==> config.mk <==
export PLATFORM = asap7
export DESIGN_NAME = booth_mul_seq
export DESIGN_NICKNAME = d
export VERILOG_FILES = /design/src/rtl/booth_pkg.sv /design/src/rtl/booth_step.sv /design/src/rtl/booth_mul_seq.sv
export SDC_FILE = /design/constraint.sdc
export NUM_CORES = 1
export LEC_CHECK = 0
export BUFFER_PORTS_ARGS = -buffer_cell BUFx2_ASAP7_75t_R
export CORE_MARGIN = 1
export CORE_UTILIZATION = 60
export CORNER = BC
export CTS_BUF_LIST = BUFx4_ASAP7_75t_R
export DETAILED_ROUTE_END_ITERATION = 8
export PLACE_DENSITY = 0.83
export SYNTH_ARGS = -nofsm -noshare
export SYNTH_HDL_FRONTEND = slang
export SYNTH_SLANG_ARGS = --single-unit
==> constraint.sdc <==
# times in ps, capacitances in fF
create_clock -name clk -period 530 [get_ports clk]
set_input_delay 53 -clock clk [delete_from_list [all_inputs] [get_ports clk]]
set_output_delay 53 -clock clk [all_outputs]
set_load 1 [all_outputs]
==> src/rtl/booth_pkg.sv <==
// Shared types for the sequential radix-2 Booth multiplier: FSM state and
// the {Q[0], q_m1} select encodings.
package booth_pkg;

   typedef enum logic {
      IDLE = 1'b0,
      RUN  = 1'b1
   } state_t;

   // {Q[0], q_m1}: 2'b11 behaves like NOP as well
   localparam logic [1:0] SEL_NOP = 2'b00;
   localparam logic [1:0] SEL_ADD = 2'b01;
   localparam logic [1:0] SEL_SUB = 2'b10;

endpackage

==> src/rtl/booth_step.sv <==
// One combinational radix-2 Booth step: conditional add/sub of M into A,
// then arithmetic shift right of {A, Q, q_m1} by one bit.
module booth_step
   import booth_pkg::*;
#(
   parameter int WIDTH = 8
) (
   input  logic [WIDTH:0]   a_i,
   input  logic [WIDTH-1:0] q_i,
   input  logic             qm1_i,
   input  logic [WIDTH:0]   m_i,
   output logic [WIDTH:0]   a_o,
   output logic [WIDTH-1:0] q_o,
   output logic             qm1_o
);

   logic [WIDTH:0] sum;

   always_comb begin
      sum = a_i;
      case ({q_i[0], qm1_i})
         SEL_ADD: sum = a_i + m_i;
         SEL_SUB: sum = a_i - m_i;
         default: sum = a_i;
      endcase
   end

   assign a_o   = {sum[WIDTH], sum[WIDTH:1]};
   assign q_o   = {sum[0], q_i[WIDTH-1:1]};
   assign qm1_o = q_i[0];

endmodule

==> src/rtl/booth_mul_seq.sv <==
// Sequential signed WIDTHxWIDTH Booth multiplier, one step per clock, with
// go/busy/done handshake. Optional zero-operand fast path: BOOTH_ZERO_SKIP_EN.
module booth_mul_seq
   import booth_pkg::*;
#(
   parameter int WIDTH = 8
) (
   input  logic               clk,
   input  logic               reset,
   input  logic               go,
   input  logic [WIDTH-1:0]   multiplicand,
   input  logic [WIDTH-1:0]   multiplier,
   output logic               busy,
   output logic               done,
   output logic [2*WIDTH-1:0] product
);

   localparam int CW = $clog2(WIDTH + 1);

   state_t             state_q;
   logic [WIDTH:0]     a_q, m_q;
   logic [WIDTH-1:0]   q_q;
   logic               qm1_q;
   logic [CW-1:0]      cnt_q;
   logic               done_q;
   logic [2*WIDTH-1:0] prod_q;

   logic [WIDTH:0]     a_d;
   logic [WIDTH-1:0]   q_d;
   logic               qm1_d;
   logic               zero_op;

`ifdef BOOTH_ZERO_SKIP_EN
   assign zero_op = (multiplicand == '0) || (multiplier == '0);
`else
   assign zero_op = 1'b0;
`endif

   booth_step #(.WIDTH(WIDTH)) u_step (
      .a_i   (a_q),
      .q_i   (q_q),
      .qm1_i (qm1_q),
      .m_i   (m_q),
      .a_o   (a_d),
      .q_o   (q_d),
      .qm1_o (qm1_d)
   );

   always_ff @(posedge clk) begin
      if (reset) begin
         state_q <= IDLE;
         a_q     <= '0;
         m_q     <= '0;
         q_q     <= '0;
         qm1_q   <= 1'b0;
         cnt_q   <= '0;
         done_q  <= 1'b0;
         prod_q  <= '0;
      end else begin
         done_q <= 1'b0;
         case (state_q)
            IDLE: begin
               if (go) begin
                  if (zero_op) begin
                     prod_q <= '0;
                     done_q <= 1'b1;
                  end else begin
                     a_q     <= '0;
                     q_q     <= multiplier;
                     qm1_q   <= 1'b0;
                     m_q     <= {multiplicand[WIDTH-1], multiplicand};
                     cnt_q   <= CW'(WIDTH);
                     state_q <= RUN;
                  end
               end
            end
            RUN: begin
               a_q   <= a_d;
               q_q   <= q_d;
               qm1_q <= qm1_d;
               cnt_q <= cnt_q - CW'(1);
               // the step taken with cnt==1 is the final one
               if (cnt_q == CW'(1)) begin
                  prod_q  <= {a_d[WIDTH-1:0], q_d};
                  done_q  <= 1'b1;
                  state_q <= IDLE;
               end
            end
            default: state_q <= IDLE;
         endcase
      end
   end

   assign busy    = (state_q == RUN);
   assign done    = done_q;
   assign product = prod_q;

endmodule

==> flow_summary.toml, run 1 <==
[route]
drc = 0
antenna_left = 0
num_vias = 2787
routedWlPerCell_um = 1.71
drt_pass1_iterations = 3
finalWirelength_um = 683
drtIter0Drc = 82
vias_per_cell = 6.98

[clocking]
cts_resized = 0
clk_path_buf_depth = 2
path_clk_slew_ps = 22
postCtsSetupBuffers = 0
htree_levels = 2
clk_latency_ps = 44
cts_hold_buffers = 0
cts-root-buf = "BUFx4"
cts_buffers = 5
cts_tree = "done"
clock-sinks = 47

[logic_synthesis]
synth-xor-area-share = 0.0674
synth_nets = 334
syn_area_um2 = 40.7
synth_seq_cells = 47
synth_compound_area_frac = 0.285
synth_comb_area_leader = "compound AO/OA/AOI/OAI gates"
ys_warn_count = 1
synth.avg_cell_area_um2 = 0.130
ys_types = 38
yosys.area_share.simple = 0.202
seq_area_frac_synth = 0.337
syn-instance-count = 313
yosys_most_used_dff = "DFFHQNx1"
synth_fa_ha_area_frac = 0.0229
ys_async_sr_fraction = 0

[place]
hpwl_um = 506
pre_cts_ws_ps = 201
gp_congestion = 0.555
dpl.cell_count = 391
io_buffers = 36

[grt]
grt_max_degree = 27
grt-ovfl-total = 0
grt_pass1_wl_mm = 1.15
gr-usage-all-layers = 0.0858
grt_pass1_vias = 2631

[power_and_ir_drop]
peakVddDrop_uv = 1710
power.density_mw_per_mm2 = 7830
power_leakage_uw = 0.0274

[floorplanning]
rows = 30
start_util = 0.616
die_h_um = 10.2
die_area_um2 = 105
io_pins = 37
core_area_um2 = 66.0
die_x_um = 10.2

[outcome]
status = "finished clean"

[sta]
slew_violations = 0
final.setup.tns_ps = 0
worst_pin_slew_ps = 133
setup_viol = 0
fin_ws_ps = 205
maxSlewHeadroom = 0.584
rsz0062_at_grt = "false"
clock_skew_ps = 3.09
worst_hold_slack_ps = 26.3
period_share = 0.614
fin_crit_ps = 325
final_hold_viol_count = 0
clock.fmax_mhz = 3070

[cells_and_area]
final_common_cell = "DFFHQNx1"
fillers = 347
area.sequential_um2 = 13.7
antenna_cells = 0
layout-drive-gt1-share = 0.383
multiInputGateArea_um2 = 23.5
fin_util = 0.673
final_cells = 399
nets = 359
syn2layout_area_growth_pct = 9.21
final_cell_mix = "47 x DFFHQNx1, 41 x INVx1, 37 x NAND2x1"

[worst_setup_path]
path_class = "reg -> reg"
cp_max_fo = 7
crit_start = "q_q[0]$_SDFFE_PP0P_"
required_ps = 574
timing.rr.start = "q_q[0]$_SDFFE_PP0P_"
start_kind = "flop"
cp-end-kind = "flop"
arrival_ps = 369

[hold_path]
worstHoldPathType = "in -> reg"
hold_start = "multiplicand[5]"

[job]
drv_cap = 0
## cells in the mapped netlist, types with 2 or more instances
master / number / area, um^2
OR2x2: 2 / 0.175
OA21x2: 12 / 1.22
AND5x1: 3 / 0.350
DFFHQNx1: 47 / 13.7
OR4x1: 3 / 0.306
MAJx2: 4 / 0.525
OAI21x1: 2 / 0.233
NOR2x1: 14 / 1.22
AOI21x1: 5 / 0.583
BUFx6f: 2 / 0.292
AO31x2: 4 / 0.933
AO221x2: 2 / 0.321
NAND2x1: 37 / 3.24
XOR2x2: 8 / 1.28
OA211x2: 28 / 3.27
AOI211x1: 10 / 1.75
AO21x1: 11 / 0.962
OR3x1: 12 / 1.05
INVx1: 41 / 1.79
AND3x1: 8 / 0.700
AND2x2: 10 / 0.875
OAI22x1: 2 / 0.292
AO22x1: 4 / 0.525
AO32x1: 4 / 0.467
BUFx2: 17 / 1.24
XNOR2x2: 8 / 1.28
FAx1: 2 / 0.408
## logic make-up after synthesis
logic type,Yosys count
flip-flops,47
buffers and inverters,62
AO/OA/AOI/OAI,90
XOR/XNOR,17
adder cells (fa/ha/maj),6
AND/OR/NAND/NOR,91
## cell type report
type                    instances  share of cell area
clock buffers                   6              0.0138
clock inverters                 2             0.00459
inverters                      43              0.0440
multi-input cells             204               0.529
flip-flops and latches         47               0.308
well taps                      60              0.0394
repair buffers                 37              0.0610
## worst paths after layout
kind | to | slack (ps) | cells past startpoint
max reg2reg | a_q[6]$_SDFFE_PP0P_ | 205 | 12
max | a_q[6]$_SDFFE_PP0P_ | 205 | 12
min reg2reg | product[7]$_SDFFE_PP0P_ | 36 | 1
min | m_q[5]$_SDFFE_PP0P_ | 26 | 2
## worst max-delay path, cell delays in order, from the launching register on
cell and delay (ps):
DFFHQNx1 59, INVx3 16, AO21x1 17, XNOR2x2 27, FAx1 26, FAx1 32
AO21x1 21, AO22x1 24, AND2x2 19, MAJx2 21, OR4x1 26, AND3x1 13
AO32x1 22
## registers in the layout, summed over array words and instances, names as in the netlist
register / count
product: 16
m_q: 8
done: 1
a_q: 8
busy: 1
qm1_q: 1
cnt_q: 4
q_q: 8
## power breakdown
part	internal [uW]	leakage, uW	switching [uW]
combinational	58.5	0.0191	56.6
clock	30.3	0.000620	48.2
sequential	143	0.00766	11.0
## routing by layer
layer,track usage,wire [um],share of wire,up-vias
M4,0.0264,61,0.089,29
M7,0,0,0,-
M3,0.175,341,0.50,127
M6,0,0,0,0
M2,0.188,257,0.38,1509
M1,-,-,-,1122
M5,0.0267,22,0.032,0
## metrics by stage
stage,power [uW],area (um^2)
after global routing,358,44.4
after floorplan,264,40.7
after CTS,348,44.4
after global placement,273,43.6
after detailed placement,275,43.6
final,348,44.4
Power figures use the tool's default switching activity.
==> inputs of run 2 (changes only) <==
Clock period 530 ps to 320 ps, I/O delays scaled along.
==> run 2 against run 1 <==
Setup slack worse by 190 ps. Clock skew is 0.70 ps higher. Flip-flop and latch count stayed put. Critical path depth stayed put. Critical endpoint unchanged. Largest cell class unchanged. Highest routed layer unchanged.
==> flow_summary.toml, run 2 (synthesis results as in run 1) <==
[worst_setup_path]
reg2reg_to = "a_q[6]$_SDFFE_PP0P_"
path_class = "reg -> reg"
crit_start = "q_q[0]$_SDFFE_PP0P_"
worst-r2r-setup-slack_ps = 17
cp-end-kind = "flop"
cp_max_fo = 7
r2r_cells = 12
start_kind = "flop"
crit_end = "a_q[6]$_SDFFE_PP0P_"
arrival_ps = 347
required_ps = 365
timing.rr.start = "q_q[0]$_SDFFE_PP0P_"

[route]
finalWirelength_um = 665
vias_per_cell = 6.86
drt_pass1_iterations = 4
routedWlPerCell_um = 1.65
wl_m4_um = 53
dr_wl_m3_um = 322
drtIter0Drc = 74
drt-m2-wl_um = 264
antenna_left = 0
num_vias = 2770
drc = 0

[sta]
fin_crit_ps = 303
slew_violations = 0
worst_hold_slack_ps = 6.47
worst_pin_slew_ps = 122
final_hold_viol_count = 0
maxSlewHeadroom = 0.618
period_share = 0.947
rsz0062_at_grt = "false"
setup_viol = 0
fin_ws_ps = 17.0
final.setup.tns_ps = 0
clock_skew_ps = 3.79
clock.fmax_mhz = 3300

[floorplanning]
rows = 30
die_area_um2 = 105
core_area_um2 = 66.0
die_x_um = 10.2
io_pins = 37
die_h_um = 10.2
start_util = 0.616

[cells_and_area]
fin_util = 0.679
nets = 364
final_cell_mix = "47 x DFFHQNx1, 41 x INVx1, 37 x NAND2x1"
layout-drive-gt1-share = 0.392
largest_reg_flops = 16
syn2layout_area_growth_pct = 10.3
final_common_cell = "DFFHQNx1"
antenna_cells = 0
fillers = 352

[place]
gp_congestion = 0.555
hpwl_um = 503
pre_cts_ws_ps = 12.5
io_buffers = 36

[clocking]
postCtsSetupBuffers = 0
cts-root-buf = "BUFx4"
cts_resized = 0
cts_hold_buffers = 0
clock-sinks = 47
clk_path_buf_depth = 2
clk_latency_ps = 44
cts_buffers = 5
path_clk_slew_ps = 21
cts_tree = "done"
htree_levels = 2

[grt]
grt_max_degree = 27
grt-ovfl-total = 0
grt_pass1_wl_mm = 1.12
gr-usage-all-layers = 0.0844
grt_pass1_vias = 2637

[power_and_ir_drop]
peakVddDrop_uv = 3690
p_total_uw = 576
power.density_mw_per_mm2 = 12800
power_leakage_uw = 0.0278

[hold_path]
worstHoldPathType = "in -> reg"

[outcome]
status = "finished clean"

[job]
drv_cap = 0
-- run 2: how the worst min path moves through the flow --
stage | depth (start not counted) | endpoint | from | slack, ps
3_5_place_dp | 1 | product[10]$_SDFFE_PP0P_ | product[10]$_SDFFE_PP0P_ | 35
2_1_floorplan | 1 | product[10]$_SDFFE_PP0P_ | product[10]$_SDFFE_PP0P_ | 34
6_report | 2 | m_q[6]$_SDFFE_PP0P_ | multiplicand[6] | 6
5_1_grt | 2 | m_q[3]$_SDFFE_PP0P_ | multiplicand[3] | 5
4_1_cts | 2 | m_q[6]$_SDFFE_PP0P_ | multiplicand[6] | 6
3_3_place_gp | 1 | product[7]$_SDFFE_PP0P_ | product[7]$_SDFFE_PP0P_ | 35
-- run 2: power by group --
part           total, uW  leakage, uW  internal (uW)  switching [uW]
Combinational        195       0.0196           97.8            97.4
Sequential           252      0.00766            237            14.4
Clock                129     0.000620           50.2            78.9
-- run 2: final cells by class --
type	instances	area (um^2)	area share
timing repair buffer	42	3.15	0.0702
multi-input combinational	204	23.5	0.524
sequential	47	13.7	0.305
inverter	43	1.95	0.0435
clock buffer	6	0.612	0.0136
clock inverter	2	0.204	0.00455
tap	60	1.75	0.0390
-- run 2: worst max-delay path: stages, from the launching register on --
cell and delay (ps):
DFFHQNx1 45, INVx3 12, AO21x1 16, XNOR2x2 27, FAx1 26, FAx1 32, AO21x1 21, AO22x1 23
AND2x2 19, MAJx2 21, OR4x1 26, AND3x1 13, AO32x1 22
-- run 2: layer usage --
layer  vias to the layer above  share of wire  GRT usage
M4                          27          0.080     0.0228
M7                           -              0          0
M6                           0              0          0
M3                         143           0.48      0.173
M2                        1468           0.40      0.186
M1                        1132              -          -
M5                           0          0.038     0.0271
-- run 2: per-stage QoR --
| step | area (um^2) | std cells |
|---|---|---|
| after detailed placement | 44.0 | 396 |
| after CTS | 44.9 | 404 |
| final | 44.9 | 404 |
| after global routing | 44.9 | 404 |
| after global placement | 44.0 | 396 |
| after floorplan | 40.7 | 313 |
==> inputs of run 3 (changes only) <==
Settings changed: PLACE_DENSITY 0.83 to 0.82.
==> run 3 against run 2 <==
Total power up 0.22%. Critical path depth unchanged. Routed wire length increased by 3.0%. Sequential power about the same. Flip-flop and latch count stayed put. Sequential share of layout area is 0.18 points lower.
==> flow_summary.toml, run 3 (synthesis results as in run 1) <==
[outcome]
status = "finished clean"

[clocking]
path_clk_slew_ps = 23
clk_latency_ps = 45
clock-sinks = 47
cts_buffers = 5
postCtsSetupBuffers = 0
cts_tree = "done"
cts_hold_buffers = 0
htree_levels = 2
cts_resized = 0
cts-root-buf = "BUFx4"
clk_path_buf_depth = 2

[worst_setup_path]
required_ps = 367
cp-end-kind = "flop"
crit_path_top_delay_cell = "DFFHQNx1"
start_kind = "flop"
arrival_ps = 352
cp_num_buf_inv = 1
slowest_delay_ps = 46
path_delay_family = "compound AO/OA/AOI/OAI gates"
cp_max_fo = 7
path_class = "reg -> reg"
path_cells = "INVx3 > AO21x1 > XNOR2x2 > FAx1 > FAx1 > AO21x1 > AO22x1 > AND2x2 > MAJx2 > OR4x1 > AND3x1 > AO32x1"

[sta]
clock.fmax_mhz = 3280
fin_crit_ps = 305
clock_skew_ps = 3.17
maxSlewHeadroom = 0.680
period_share = 0.953
worst_pin_slew_ps = 102
setup_viol = 0
rsz0062_at_grt = "false"
fin_ws_ps = 15.0
final_hold_viol_count = 0
worst_hold_slack_ps = 5.19
final.setup.tns_ps = 0
slew_violations = 0

[route]
routedWlPerCell_um = 1.69
drtIter0Drc = 76
finalWirelength_um = 685
drc = 0
dr_wl_m3_um = 336
drt-m2-wl_um = 272
num_vias = 2771
wl_m4_um = 54
antenna_left = 0
vias_per_cell = 6.84
drt_pass1_iterations = 3

[cells_and_area]
final_common_cell = "DFFHQNx1"
fillers = 341
layout-drive-gt1-share = 0.394
final_cell_mix = "47 x DFFHQNx1, 41 x INVx1, 37 x NAND2x1"
syn2layout_area_growth_pct = 10.9
largest_reg_flops = 16
fin_util = 0.683
nets = 365
antenna_cells = 0

[floorplanning]
die_x_um = 10.2
die_area_um2 = 105
io_pins = 37
die_h_um = 10.2
start_util = 0.616
core_area_um2 = 66.0
rows = 30

[power_and_ir_drop]
power_frac_seq = 0.436
combPwrFrac = 0.340
peakVddDrop_uv = 3220
power.internal_uw = 380
power.density_mw_per_mm2 = 12800
power_leakage_uw = 0.0279
clkPwrFrac = 0.224
switching_power_uw = 197
switching_share = 0.342

[grt]
grt_pass1_vias = 2629
grt_pass1_wl_mm = 1.14
grt_max_degree = 27
grt-ovfl-total = 0
gr-usage-all-layers = 0.0857

[place]
hpwl_um = 509
gp_congestion = 0.564
pre_cts_ws_ps = 9.28
io_buffers = 36

[job]
drv_cap = 0

[hold_path]
worstHoldPathType = "in -> reg"
==> run 3: per-stage QoR <==
stage | std cells | total power [uW] | instance area (um^2)
2_1_floorplan | 313 | 437 | 40.7
3_3_place_gp | 397 | 454 | 44.1
3_5_place_dp | 397 | 456 | 44.1
4_1_cts | 405 | 578 | 45.1
5_1_grt | 405 | 593 | 45.1
6_report | 405 | 577 | 45.1
==> run 3: metal layers <==
metal	part of all wire	GRT usage
M7	0	0
M6	0	0
M5	0.031	0.0250
M4	0.079	0.0248
M3	0.49	0.169
M2	0.40	0.198
==> run 3: path summary, 6_finish.rpt <==
path                           startpoint                       to  slack (ps)  cells past startpoint
hold reg to reg   product[7]$_SDFFE_PP0P_  product[7]$_SDFFE_PP0P_          37                      1
setup / recovery      q_q[0]$_SDFFE_PP0P_      a_q[6]$_SDFFE_PP0P_          15                     12
hold / removal            multiplicand[3]      m_q[3]$_SDFFE_PP0P_           5                      2
setup reg to reg      q_q[0]$_SDFFE_PP0P_      a_q[6]$_SDFFE_PP0P_          15                     12
==> run 3: worst register-to-register path, delay by kind of cell (launching register included) <==
kind	cells	stage delay, ps
AO/OA/AOI/OAI	4	84
adder cells (fa/ha/maj)	3	81
AND/OR/NAND/NOR	3	58
flip-flops	1	46
XOR/XNOR	1	27
buffers and inverters	1	12
==> run 3: power groups by stage <==
| stage | Clock (uW) | Sequential, uW | Combinational, uW |
|---|---|---|---|
| final | 129 | 251 | 196 |
| after global routing | 135 | 253 | 205 |
| after CTS | 130 | 252 | 197 |
| after detailed placement | 0 | 260 | 196 |
| after global placement | 0 | 260 | 194 |
| after floorplan | 0 | 258 | 178 |
==> run 3: area by class of cell <==
cell class                 count  area [um^2]  share of cell area
clock buffer                   5        0.510              0.0113
multi-input combinational    204         23.5               0.521
sequential                    47         13.7               0.304
timing repair buffer          43         3.24              0.0717
tap                           60         1.75              0.0388
inverter                      43         1.95              0.0433
clock inverter                 3        0.481              0.0107
